===== config.mk =====
export PLATFORM = ihp-sg13g2
export DESIGN_NAME = rx_fifo_credit
export DESIGN_NICKNAME = d
export VERILOG_FILES = /design/src/rtl/rx_fifo_credit.sv
export SDC_FILE = /design/constraint.sdc
export NUM_CORES = 1
export LEC_CHECK = 0
export BUFFER_PORTS_ARGS = -buffer_cell sg13g2_buf_4
export CAP_MARGIN = 40
export CELL_PAD_IN_SITES_DETAIL_PLACEMENT = 1
export CELL_PAD_IN_SITES_GLOBAL_PLACEMENT = 1
export CORE_MARGIN = 35
export CORE_UTILIZATION = 45
export CTS_CLUSTER_SIZE = 6
export DETAILED_ROUTE_END_ITERATION = 8
export PLACE_DENSITY_LB_ADDON = 0.2
export SYNTH_ARGS = -nofsm -noshare
export SYNTH_HDL_FRONTEND = slang
export SYNTH_SLANG_ARGS = --single-unit

===== constraint.sdc =====
create_clock -name posedge_clk -period 2 [get_ports posedge_clk]
set_clock_uncertainty 0.15 [all_clocks]
set_input_delay 0.3 -clock posedge_clk [delete_from_list [all_inputs] [get_ports posedge_clk]]
set_output_delay 0.3 -clock posedge_clk [all_outputs]
set_load 0.005 [all_outputs]

===== src/rtl/rx_fifo_credit.sv =====
// Receive-side N-char buffer with flow-control credit tracking.
// Decoded N-chars land in a first-word-fall-through FIFO. A small FSM asks
// the transmitter for FCTs while both the credit ceiling and the free buffer
// space can absorb another chunk. Credit misuse and overflow are flagged
// stickily, and EOP/EEP arrivals are pulsed one cycle after acceptance.
module rx_fifo_credit #(
  parameter int DEPTH      = 64,
  parameter int AW         = 6,
  parameter int MAX_CREDIT = 56,
  parameter int FCT_CHUNK  = 8
) (
  input  logic          posedge_clk,
  input  logic          rx_resetn,
  input  logic          link_running,
  input  logic [8:0]    rx_data_flag,
  input  logic          rx_buffer_write,
  input  logic          fct_sent,
  input  logic          rd_en,
  output logic [8:0]    rd_data,
  output logic          rd_valid,
  output logic          fifo_full,
  output logic [AW:0]   fifo_count,
  output logic [5:0]    credit_count,
  output logic          send_fct_req,
  output logic          credit_error,
  output logic          got_eop,
  output logic          got_eep
);

  typedef enum logic [1:0] {
    OFF,
    READY,
    REQ
  } state_e;

  state_e          state_q;
  logic [AW-1:0]   wrPtr_q, wrPtr_d;
  logic [AW-1:0]   rdPtr_q, rdPtr_d;
  logic [AW:0]     count_q, count_d;
  logic [5:0]      credit_q, credit_d;
  logic            sendReq_q;
  logic            creditErr_q, creditErr_d;
  logic            gotEop_q, gotEep_q;
  logic [8:0]      mem_q [DEPTH];

  logic            active;
  logic            strobe;
  logic            rdAccept;
  logic            wrAccept;
  logic            overflow;
  logic            zeroCredit;
  logic            canRequest;
  logic [31:0]     creditWide;
  logic [31:0]     freeWide;

  // The link must be running and the FSM out of OFF before anything is accepted.
  assign active     = link_running && (state_q != OFF);
  assign strobe     = rx_buffer_write && active;
  assign rdAccept   = rd_en && (count_q != '0);
  assign wrAccept   = strobe && (!fifo_full || rd_en);
  assign overflow   = strobe && fifo_full && !rd_en;
  assign zeroCredit = strobe && (credit_q == '0);

  // Another FCT fits if both the credit ceiling and the free space allow a whole chunk.
  assign creditWide = 32'(credit_q) + 32'(FCT_CHUNK);
  assign freeWide   = 32'(DEPTH) - 32'(count_q);
  assign canRequest = (creditWide <= 32'(MAX_CREDIT)) && (freeWide >= creditWide);

  // Next pointer and occupancy; an inactive link flushes the buffer back to empty.
  always_comb begin
    wrPtr_d = wrPtr_q;
    rdPtr_d = rdPtr_q;
    count_d = count_q;
    if (!active) begin
      wrPtr_d = '0;
      rdPtr_d = '0;
      count_d = '0;
    end else begin
      if (wrAccept) wrPtr_d = wrPtr_q + 1'b1;
      if (rdAccept) rdPtr_d = rdPtr_q + 1'b1;
      count_d = count_q + (AW+1)'(wrAccept) - (AW+1)'(rdAccept);
    end
  end

  // Next credit: one per strobe while credit remains, plus a chunk when an FCT goes out.
  always_comb begin
    credit_d = credit_q;
    if (strobe && (credit_q != '0)) credit_d = credit_q - 6'd1;
    if ((state_q == REQ) && fct_sent) credit_d = credit_d + 6'(FCT_CHUNK);
    if (32'(credit_d) > 32'(MAX_CREDIT)) credit_d = 6'(MAX_CREDIT);
    creditErr_d = creditErr_q || zeroCredit || overflow;
  end

  // FIFO pointers and occupancy.
  always_ff @(posedge posedge_clk or negedge rx_resetn) begin
    if (!rx_resetn) begin
      wrPtr_q <= '0;
      rdPtr_q <= '0;
      count_q <= '0;
    end else begin
      wrPtr_q <= wrPtr_d;
      rdPtr_q <= rdPtr_d;
      count_q <= count_d;
    end
  end

  // Storage array; contents need no reset because occupancy gates visibility.
  always_ff @(posedge posedge_clk) begin
    if (wrAccept) mem_q[wrPtr_q] <= rx_data_flag;
  end

  // Credit FSM with registered request, credit and sticky error.
  always_ff @(posedge posedge_clk or negedge rx_resetn) begin
    if (!rx_resetn) begin
      state_q     <= OFF;
      credit_q    <= '0;
      sendReq_q   <= 1'b0;
      creditErr_q <= 1'b0;
    end else if (!link_running) begin
      state_q     <= OFF;
      credit_q    <= '0;
      sendReq_q   <= 1'b0;
      creditErr_q <= 1'b0;
    end else begin
      case (state_q)
        OFF: begin
          state_q     <= READY;
          credit_q    <= '0;
          sendReq_q   <= 1'b0;
          creditErr_q <= 1'b0;
        end
        READY: begin
          credit_q    <= credit_d;
          creditErr_q <= creditErr_d;
          if (canRequest) begin
            state_q   <= REQ;
            sendReq_q <= 1'b1;
          end
        end
        REQ: begin
          credit_q    <= credit_d;
          creditErr_q <= creditErr_d;
          if (fct_sent) begin
            state_q   <= READY;
            sendReq_q <= 1'b0;
          end
        end
        default: begin
          state_q   <= OFF;
          sendReq_q <= 1'b0;
        end
      endcase
    end
  end

  // End-of-packet markers pulse the cycle after the marker is accepted.
  always_ff @(posedge posedge_clk or negedge rx_resetn) begin
    if (!rx_resetn) begin
      gotEop_q <= 1'b0;
      gotEep_q <= 1'b0;
    end else begin
      gotEop_q <= wrAccept && (rx_data_flag == 9'h100);
      gotEep_q <= wrAccept && (rx_data_flag == 9'h101);
    end
  end

  assign rd_valid     = (count_q != '0);
  assign rd_data      = rd_valid ? mem_q[rdPtr_q] : 9'h000;
  assign fifo_full    = (count_q == (AW+1)'(DEPTH));
  assign fifo_count   = count_q;
  assign credit_count = credit_q;
  assign send_fct_req = sendReq_q;
  assign credit_error = creditErr_q;
  assign got_eop      = gotEop_q;
  assign got_eep      = gotEep_q;

endmodule


==> results of run 1 <==
## metal layers
metal | share of wire [%] | vias to the layer above | routed length [um]
Metal1 | - | 9328 | -
Metal5 | 0 | - | 0
Metal3 | 43 | 223 | 48790
Metal4 | 1.5 | 0 | 1707
Metal2 | 55 | 8857 | 62090
## worst max-delay path by stage
stage / endpoint / startpoint
final: rd_data[0] / rdPtr_q[0]$_DFFE_PN0P_
after global routing: rd_data[8] / rdPtr_q[0]$_DFFE_PN0P_
after CTS: rd_data[8] / rdPtr_q[0]$_DFFE_PN0P_
after detailed placement: rd_data[3] / rdPtr_q[0]$_DFFE_PN0P_
after global placement: rd_data[3] / rdPtr_q[0]$_DFFE_PN0P_
after floorplan: rd_data[3] / rdPtr_q[0]$_DFFE_PN0P_
## cells in the final DEF, fill, tap and decap left out, drive strengths merged
cell type | Yosys | layout
o21ai | 41 | 41
a22oi | 90 | 90
a221oi | 3 | 3
or3 | 3 | 3
and3 | 4 | 4
mux4 | 137 | 137
nor2 | 77 | 77
a21oi | 27 | 27
inv | 21 | 21
nand2b | 25 | 25
dlygate4sd3 | 0 | 6
nor2b | 9 | 9
nand4 | 10 | 10
xor2 | 10 | 10
and2 | 17 | 17
or2 | 3 | 3
nor3 | 16 | 16
a21o | 6 | 6
and4 | 4 | 4
nand2 | 97 | 97
nand3 | 15 | 15
dfrbpq | 606 | 606
nand3b | 4 | 4
buf | 241 | 546
mux2 | 578 | 578
tiehi | 1 | 576
xnor2 | 10 | 10
or4 | 1 | 1
nor4 | 10 | 10
## cells by family after synthesis
group                  synth area share (%)
multiplexers                          29.74
flip-flops                            56.22
AND/OR/NAND/NOR                       4.968
buffers and inverters                 5.264
AO/OA/AOI/OAI                         3.244
XOR/XNOR                             0.5497
other                               0.01374
## registers in the layout, summed over array words and instances, names as in the netlist, 2 cells and up
| signal | count |
|---|---|
| state_q | 2 |
| rdPtr_q | 6 |
| wrPtr_q | 6 |
| credit_count | 6 |
| fifo_count | 7 |
| mem_q | 576 |
## where the power goes
group	total, mW	internal (mW)	switching [mW]
registers	16.7	16.6	0.0598
clock network	13.5	9.33	4.15
logic	1.21	0.572	0.640
total	31.4	26.5	4.85
## area by class of cell
class,instances,area share [%]
flip-flops and latches,606,45.13
multi-input cells,1197,31.03
clock buffers,129,8.893
repair buffers,423,8.418
tie cells,576,6.353
inverters,21,0.1792
## worst reg2reg max path, delay by kind of cell (launching register included)
kind	cells	stage delay (ps)
buf+inv	4	660
flops	1	190
mux	1	170
simple gates	5	580
## what timing repair did
| item | 4_1_cts | 5_1_grt |
|---|---|---|
| resized for setup | 48 | 18 |
| setup buffers | 15 | 16 |
| hold buffers | 5 | 1 |
| pin swaps | 33 | 26 |
| setup endpoints to repair | 10 | 251 |
| endpoints found under the hold margin | 10 | 2 |
## through the flow
| stage | utilization, % | hold slack (ps) | area [um2] | setup slack (ps) |
|---|---|---|---|---|
| 5_1_grt | 57.15 | 31.89 | 65800 | -470.5 |
| 6_report | 57.15 | 72.15 | 65800 | -313.6 |
| 3_5_place_dp | 51.30 | 137.0 | 59070 | -120.6 |
| 4_1_cts | 56.94 | 16.95 | 65560 | -388.8 |
| 3_3_place_gp | 51.30 | 124.4 | 59070 | -124.6 |
| 2_1_floorplan | - | 112.5 | 56980 | 333.2 |
==> impl_metrics.py, run 1 <==
metrics = {
    "routing": {
        "detail_route.iter0.violations": 876,
        "firstDrtPassIters": 5,
        "drc_errors": 0,
        "via_per_inst": 6.236,
        "detail-route-antenna-nets": 0,
        "wl_per_cell_um": 38.14,
        "totalWireLength_um": 112600,
        "routed_vias": 18410,
    },
    "final_layout": {
        "area_growth_syn_to_layout_pct": 24.60,
        "antenna-diode-count": 0,
        "multiInputGateArea_um2": 20420,
        "nFillCells": 6426,
        "final-instance-count-excl-fill": 2952,
        "final-seq-area_um2": 29690,
        "proportion_of_layout_cells_with_a_drive_suffix_above_1_pct": 14.16,
        "num-nets-final": 2958,
    },
    "clocking": {
        "cts-root-buf": "buf_16",
        "cts_max_path_buffers": 3,
        "cts-htree-levels": 4,
        "clk_pin_slew_ps": 20,
        "cts_buffers": 118,
        "worst_skew_pair.late_latency_ps": 350,
        "cts_tree": "built",
        "numClockSinks": 606,
    },
    "floorplanning": {
        "initial_utilization_pct": 45.87,
        "design.die.area_um2": 170200,
        "pin_count": 43,
        "die_w_um": 412.6,
        "tapcell.inserted": 0,
        "core_um2": 115100,
        "die_height_um": 412.6,
        "placementRows": 89,
    },
    "sta": {
        "report.final.slew_viol_count": 0,
        "max_clock_freq_ghz": 0.4322,
        "period_share_pct": 115.7,
        "hold_viol": 0,
        "rsz_0062_raised_after_global_routing": "yes",
        "max-slew-margin-rel_pct": 81.29,
        "min_period_ps": 2314,
        "setup_viol": 9,
        "setup_total_negative_slack_ps": -2488,
        "tightest_slew_ps": 469.1,
        "number_of_max_fanout_violations_in_the_final_report": 1,
        "postLayoutSetupSlackWorst_ps": -313.6,
    },
    "yosys": {
        "ys_ff_latch": 606,
        "portion_of_the_post_synthesis_area_used_by_sequential_elements_pct": 56.22,
        "most_frequent_cell_after_synthesis": "dfrbpq_1",
        "synth_top_flop_cell": "dfrbpq_1",
        "area_fraction_of_the_dominant_cell_type_after_synthesis_pct": 56.22,
        "synthDistinctLibCells": 36,
        "synth.yosys.warnings": 1,
        "ys_top_cells_by_count": "dfrbpq_1 (606), mux2_1 (578), mux4_1 (137)",
        "biggest_area_consumer_among_synthesized_cells": "dfrbpq_1",
        "mappedNetlistArea_um2": 52810,
        "synth_area_per_cell_um2": 25.56,
        "netlist_instances": 2066,
        "synth.area.top_cells": "dfrbpq_1 (56%), mux2_1 (20%), mux4_1 (9.9%), a22oi_1 (1.8%), buf_1 (1.6%)",
    },
    "critical_path": {
        "critPathKind": "flip-flop to output pin",
        "worst_ep_required_time_ps": 1550,
        "worst-path-stages": 10,
        "crit_path_start_kind": "flip-flop",
        "cp_slowest_cell": "dfrbpq_2",
        "worstPathArrival_ps": 1860,
        "crit_buf_inv": 5,
        "critPathMaxStageDelay_ps": 230,
        "r2r_slack_ps": 120,
        "worst-path-max-fanout": 8,
        "critical_path.reg2reg.endpoint": "mem_q[54][3]$_DFFE_PP_",
        "timing.critical_path.cells": "buf_16, buf_16, buf_1, buf_8, mux4_1, a22oi_1, nand2_1, a22oi_1, nand2_2, buf_4",
        "critPathCaptureType": "output pin",
        "critical_path.top_delay_family": "buffers and inverters",
        "ff2ff_path_depth": 10,
        "reg_to_reg_start": "fifo_count[4]$_DFF_PN0_",
    },
    "flow_run": {
        "timing.max_cap.violations": 0,
    },
    "place": {
        "dp.final_hpwl_um": 84210,
        "placed_cells_incl_taps": 2789,
        "globalplace.congestion": 0.4620,
        "place.port_buffers": 42,
    },
    "global_routing": {
        "grt_pass1_vias": 20470,
        "gr-usage-metal4_pct": 0.04831,
        "grt_util_metal3_pct": 13.56,
        "grt_max_degree": 17,
        "grt.busiest_layer": "Metal2",
        "grtUsagemetal2_pct": 21.04,
        "grt_usage_pct": 8.489,
        "grt_first_pass_wirelength_um": 166700,
        "overflow": 0,
        "grt_antenna_before_repair": 0,
    },
    "hold_path": {
        "min_delay_path_depth": 2,
        "worst_hold_path_type": "input pin to flip-flop",
        "hold_start": "rx_data_flag[5]",
        "min_delay_worst_endpoint": "mem_q[35][5]$_DFFE_PP_",
    },
    "power": {
        "powerDensity_nw_per_um2": 477.0,
        "leakagePower_nw": 3364,
        "total_chip_power_mw": 31.39,
        "worst_ir_drop_vdd_mv": 9.453,
    },
    "outcome": {
        "failed_checks": "fanout limit, setup timing",
        "status": "complete, but fails checks",
    },
}
Note: power is estimated with default switching activity, not from simulation.
==> run 2, diff against run 1 <==
--- a/config.mk
+++ b/config.mk
@@ -17,3 +17,4 @@
 export SYNTH_ARGS = -nofsm -noshare
 export SYNTH_HDL_FRONTEND = slang
 export SYNTH_SLANG_ARGS = --single-unit
+export TNS_END_PERCENT = 10
==> run 2 against run 1 <==
  * Critical path depth unchanged
  * Clock power is essentially flat
  * Sequential cell count unchanged
  * Register-to-register slack is essentially flat
  * The run still ends with fanout limit, setup timing unresolved
  * Largest cell class unchanged
  * Critical endpoint is now rd_data[3]
  * Highest routed layer is now Metal5
  * Largest power group unchanged
==> impl_metrics.py, run 2 (synthesis results as in run 1) <==
metrics = {
    "sta": {
        "rsz_0062_raised_after_global_routing": "yes",
        "max_clock_freq_ghz": 0.4336,
        "postLayoutSetupSlackWorst_ps": -306.0,
        "max-slew-margin-rel_pct": 81.67,
        "setup_total_negative_slack_ps": -2354,
        "tightest_slew_ps": 459.6,
        "number_of_max_fanout_violations_in_the_final_report": 1,
        "setup_viol": 9,
        "hold_slack_ps": 73.43,
        "hold_viol": 0,
        "min_period_ps": 2306,
        "period_share_pct": 115.3,
        "report.final.slew_viol_count": 0,
    },
    "floorplanning": {
        "design.die.area_um2": 170200,
        "core_um2": 115100,
        "die_w_um": 412.6,
        "initial_utilization_pct": 45.87,
        "placementRows": 89,
        "die_height_um": 412.6,
        "tapcell.inserted": 0,
        "pin_count": 43,
    },
    "critical_path": {
        "crit_path_start_kind": "flip-flop",
        "r2r_slack_ps": 120,
        "ff2ff_path_depth": 10,
        "critical_path.reg2reg.endpoint": "mem_q[8][6]$_DFFE_PP_",
        "worst-path-max-fanout": 8,
        "critPathKind": "flip-flop to output pin",
        "worstPathArrival_ps": 1860,
        "reg_to_reg_start": "fifo_count[4]$_DFF_PN0_",
        "critPathCaptureType": "output pin",
        "worst_ep_required_time_ps": 1550,
    },
    "final_layout": {
        "layout.cells.most_common": "dfrbpq_1",
        "most-common-layout-cells": "dfrbpq_1 (604), mux2_1 (578), tiehi (576)",
        "proportion_of_layout_cells_with_a_drive_suffix_above_1_pct": 14.00,
        "num-nets-final": 2948,
        "max_flop_register": "mem_q",
        "antenna-diode-count": 0,
        "area_growth_syn_to_layout_pct": 24.25,
        "largest_register_ff_count": 576,
    },
    "power": {
        "intPower_mw": 26.53,
        "power_switching_mw": 4.836,
        "comb_power_share_pct": 3.9,
        "swShare_pct": 15.42,
        "clkPwrFrac_pct": 42.9,
        "powerDensity_nw_per_um2": 478.1,
        "p_seq_share_pct": 53.2,
        "worst_ir_drop_vdd_mv": 9.485,
        "leakagePower_nw": 3372,
    },
    "hold_path": {
        "min_delay_worst_endpoint": "mem_q[45][0]$_DFFE_PP_",
        "worst_hold_path_type": "input pin to flip-flop",
        "hold_start": "rx_data_flag[0]",
        "min_delay_path_depth": 2,
    },
    "global_routing": {
        "grt_pass1_vias": 20410,
        "grt_first_pass_wirelength_um": 166300,
        "grt_usage_pct": 8.466,
        "grt_antenna_before_repair": 0,
        "grt_max_degree": 17,
        "overflow": 0,
    },
    "clocking": {
        "numClockSinks": 606,
        "cts_tree": "built",
        "cts-root-buf": "buf_16",
        "cts_buffers": 118,
        "cts-htree-levels": 4,
        "worst_skew_pair.late_latency_ps": 350,
        "clk_pin_slew_ps": 20,
        "cts_max_path_buffers": 3,
    },
    "routing": {
        "metal3_wirelength_um": 48670,
        "detail_route.iter0.violations": 849,
        "detail-route-antenna-nets": 0,
        "firstDrtPassIters": 5,
        "wl_metal2_um": 61790,
        "wl_per_cell_um": 38.20,
        "dr.max_layer_used": "Metal5",
        "metal4_wirelength_um": 1853,
        "via_per_inst": 6.245,
        "drc_errors": 0,
        "routed_vias": 18370,
        "totalWireLength_um": 112400,
    },
    "place": {
        "place.port_buffers": 42,
        "globalplace.congestion": 0.4620,
        "dp.final_hpwl_um": 84210,
    },
    "outcome": {
        "status": "complete, but fails checks",
        "failed_checks": "fanout limit, setup timing",
    },
    "flow_run": {
        "timing.max_cap.violations": 0,
    },
}
-- run 2: layout make-up --
| class | count | area, um2 |
|---|---|---|
| fill | 6431 | 49520 |
| sequential | 606 | 29690 |
| multi-input combinational | 1197 | 20400 |
| clock buffer | 129 | 5851 |
| timing repair buffer | 413 | 5372 |
| tie | 576 | 4180 |
| inverter | 21 | 117.9 |
-- run 2: routing by layer --
layer | global-route usage [%] | vias up
Metal4 | 0.1111 | 4
Metal3 | 13.47 | 223
Metal2 | 20.98 | 8831
Metal5 | 0 | -
Metal1 | - | 9314
-- run 2: worst max-delay path, cell delays in order (launching register included) --
cell	delay, ps
dfrbpq_2	230
buf_16	110
buf_8	70
buf_16	80
buf_16	70
buf_8	70
mux4_1	220
mux4_1	310
a22oi_1	150
nand2_2	90
buf_4	100
-- run 2: power by group through the flow --
stage / combinational [mW] / sequential, mW / clock [mW]
after global routing: 1.32 / 16.7 / 14.0
after global placement: 1.11 / 16.8 / 0
after detailed placement: 1.12 / 16.8 / 0
after floorplan: 0.775 / 16.8 / 0
after CTS: 1.16 / 16.7 / 13.5
final: 1.21 / 16.7 / 13.5
-- run 2: timing repair --
action	4_1_cts	5_1_grt
hold endpoints to repair	10	0
gates resized for setup	28	30
pin swaps	18	29
hold buffers	5	0
setup buffers	7	13
endpoints found under the setup margin	10	270
-- run 2: through the flow --
| step | worst slack, ps | instances | utilization [%] | total power, mW | area, um2 |
|---|---|---|---|---|---|
| detailed placement | -120.6 | 2789 | 51.30 | 17.94 | 59070 |
| floorplan | 333.2 | 2641 | - | 17.57 | 56980 |
| CTS | -389.6 | 2930 | 56.68 | 31.39 | 65260 |
| finish | -306.0 | 2942 | 56.99 | 31.37 | 65620 |
| global placement | -124.6 | 2789 | 51.30 | 17.92 | 59070 |
| global route | -478.3 | 2942 | 56.99 | 32.03 | 65620 |
-- run 2: worst max path at each step --
stage	start	endpoint	slack [ps]	cells past startpoint
2_1_floorplan	rdPtr_q[0]$_DFFE_PN0P_	rd_data[3]	330	7
3_3_place_gp	rdPtr_q[0]$_DFFE_PN0P_	rd_data[3]	-120	10
3_5_place_dp	rdPtr_q[0]$_DFFE_PN0P_	rd_data[3]	-120	10
4_1_cts	rdPtr_q[0]$_DFFE_PN0P_	rd_data[8]	-390	10
5_1_grt	rdPtr_q[2]$_DFFE_PN0P_	rd_data[8]	-480	11
6_report	rdPtr_q[0]$_DFFE_PN0P_	rd_data[3]	-310	10
==> run 3, diff against run 2 <==
--- a/config.mk
+++ b/config.mk
@@ -14,6 +14,7 @@
 export CTS_CLUSTER_SIZE = 6
 export DETAILED_ROUTE_END_ITERATION = 8
 export PLACE_DENSITY_LB_ADDON = 0.2
+export SETUP_SLACK_MARGIN = 0.15
 export SYNTH_ARGS = -nofsm -noshare
 export SYNTH_HDL_FRONTEND = slang
 export SYNTH_SLANG_ARGS = --single-unit
==> run 3 against run 2 <==
  * The run still ends with fanout limit, setup timing unresolved
  * Combinational power about the same
  * Sequential share of layout area down 0.29 points
  * Clock-buffer cell count unchanged
  * Cell count up 0.34%
  * Non-clock buffer count up 10
  * Die area unchanged
  * Maximum frequency down 1.0%
  * Final area up 0.67%
  * Clock power about the same
  * Register-to-register slack better by 120 ps
  * Critical path type unchanged
  * Largest cell class unchanged
==> impl_metrics.py, run 3 (synthesis results as in run 1) <==
metrics = {
    "floorplanning": {
        "tapcell.inserted": 0,
        "design.die.area_um2": 170200,
        "initial_utilization_pct": 45.87,
        "die_w_um": 412.6,
        "core_um2": 115100,
        "placementRows": 89,
        "die_height_um": 412.6,
        "pin_count": 43,
    },
    "sta": {
        "report.final.slew_viol_count": 0,
        "rsz_0062_raised_after_global_routing": "yes",
        "hold_viol": 0,
        "setup_viol": 9,
        "period_share_pct": 116.5,
        "max_clock_freq_ghz": 0.4292,
        "number_of_max_fanout_violations_in_the_final_report": 1,
        "hold_slack_ps": 77.36,
        "max-slew-margin-rel_pct": 79.12,
        "min_period_ps": 2330,
        "tightest_slew_ps": 523.5,
        "postLayoutSetupSlackWorst_ps": -329.8,
    },
    "clocking": {
        "clk_pin_slew_ps": 20,
        "cts_buffers": 118,
        "numClockSinks": 606,
        "cts-htree-levels": 4,
        "cts-root-buf": "buf_16",
        "cts_tree": "built",
        "worst_skew_pair.late_latency_ps": 350,
        "cts_max_path_buffers": 3,
    },
    "critical_path": {
        "timing.critical_path.cells": "buf_16, buf_16, buf_16, buf_8, mux4_1, a22oi_1, buf_2, nand2_1, a22oi_1, nand2_2, buf_4, buf_4",
        "worst-path-max-fanout": 8,
        "path_common_cell": "buf_16",
        "crit_path_start_kind": "flip-flop",
        "critPathCaptureType": "output pin",
        "critPathKind": "flip-flop to output pin",
        "worstPathArrival_ps": 1880,
        "worst_ep_required_time_ps": 1550,
        "critPathMaxStageDelay_ps": 230,
        "cp_slowest_cell": "dfrbpq_2",
    },
    "final_layout": {
        "area_growth_syn_to_layout_pct": 25.09,
        "most-common-layout-cells": "dfrbpq_1 (599), mux2_1 (578), tiehi (576)",
        "final-instance-count-excl-fill": 2952,
        "final_core_util_pct": 57.38,
        "proportion_of_layout_cells_with_a_drive_suffix_above_1_pct": 14.94,
        "largest_register_ff_count": 576,
        "antenna-diode-count": 0,
        "max_flop_register": "mem_q",
        "layout.cells.most_common": "dfrbpq_1",
        "num-nets-final": 2958,
    },
    "power": {
        "powerDensity_nw_per_um2": 475.2,
        "leakagePower_nw": 3355,
        "worst_ir_drop_vdd_mv": 9.426,
        "total_chip_power_mw": 31.39,
    },
    "global_routing": {
        "grt_antenna_before_repair": 0,
        "grt_usage_pct": 8.490,
        "overflow": 0,
        "grt_pass1_vias": 20500,
        "grt_first_pass_wirelength_um": 166800,
        "grt_max_degree": 17,
    },
    "outcome": {
        "failed_checks": "fanout limit, setup timing",
        "status": "complete, but fails checks",
    },
    "routing": {
        "routed_vias": 18440,
        "wl_metal2_um": 61970,
        "via_per_inst": 6.247,
        "metal4_wirelength_um": 1903,
        "firstDrtPassIters": 4,
        "detail-route-antenna-nets": 0,
        "totalWireLength_um": 112700,
        "metal3_wirelength_um": 48820,
        "wl_per_cell_um": 38.17,
        "drc_errors": 0,
        "detail_route.iter0.violations": 851,
    },
    "place": {
        "placed_cells_incl_taps": 2789,
        "place_ws_ps": -120.6,
        "globalplace.congestion": 0.4620,
        "dp.final_hpwl_um": 84210,
        "place.port_buffers": 42,
    },
    "flow_run": {
        "timing.max_cap.violations": 0,
    },
    "hold_path": {
        "worst_hold_path_type": "input pin to flip-flop",
    },
}
## run 3: cell types whose count changed in the layout (fill, tap and decap cells not counted), sizes merged
cell	before	now
dlygate4sd3	5	6
buf	537	546
## run 3: routing by layer
metal | part of all wire (%) | track usage, %
Metal5 | 0 | 0
Metal4 | 1.7 | 0.1256
Metal3 | 43 | 13.56
Metal2 | 55 | 20.96
## run 3: repair_timing
action                                  CTS  global route
endpoints found under the setup margin  271           299
hold buffers                              5             1
gates resized for setup                  74            40
endpoints found under the hold margin    10             2
pin swaps                                37            28
setup buffers                            17            11
## run 3: final cells by class
| cell class | instances | area, um2 |
|---|---|---|
| timing repair buffer | 423 | 5721 |
| clock buffer | 129 | 5851 |
| multi-input combinational | 1197 | 20490 |
| fill | 6405 | 49080 |
| inverter | 21 | 117.9 |
| sequential | 606 | 29700 |
| tie | 576 | 4180 |
## run 3: path summary, 6_finish.rpt
path | start | end | slack (ps) | cells after the start
worst max-delay path | rdPtr_q[0]$_DFFE_PN0P_ | rd_data[4] | -330 | 12
worst min-delay path | rx_data_flag[5] | mem_q[35][5]$_DFFE_PP_ | 80 | 2
worst max register to register | fifo_count[4]$_DFF_PN0_ | mem_q[41][6]$_DFFE_PP_ | 240 | 10
worst min register to register | mem_q[63][8]$_DFFE_PP_ | mem_q[63][8]$_DFFE_PP_ | 140 | 2
max in group asynchronous | rx_resetn | fifo_count[4]$_DFF_PN0_ | 850 | 4
min in group asynchronous | rx_resetn | got_eep$_DFF_PN0_ | 400 | 2
## run 3: per-stage QoR
step / setup TNS (ps) / instance area, um2
floorplan: 0 / 56980
global placement: -534.4 / 59070
detailed placement: -563.1 / 59070
CTS: -3159 / 65750
global route: -3873 / 66060
finish: -2480 / 66060
## run 3: power breakdown
part           internal [mW]  switching, mW  total, mW
logic                  0.578          0.646       1.22
clock network           9.33           4.14       13.5
registers               16.6         0.0592       16.7
total                   26.5           4.84       31.4
## run 3: worst max-delay path, delay by kind of cell (launching register included)
family	cells	cell delay (ps)
flops	1	230
buf+inv	7	640
compound gates	2	250
simple gates	2	180
mux	1	220
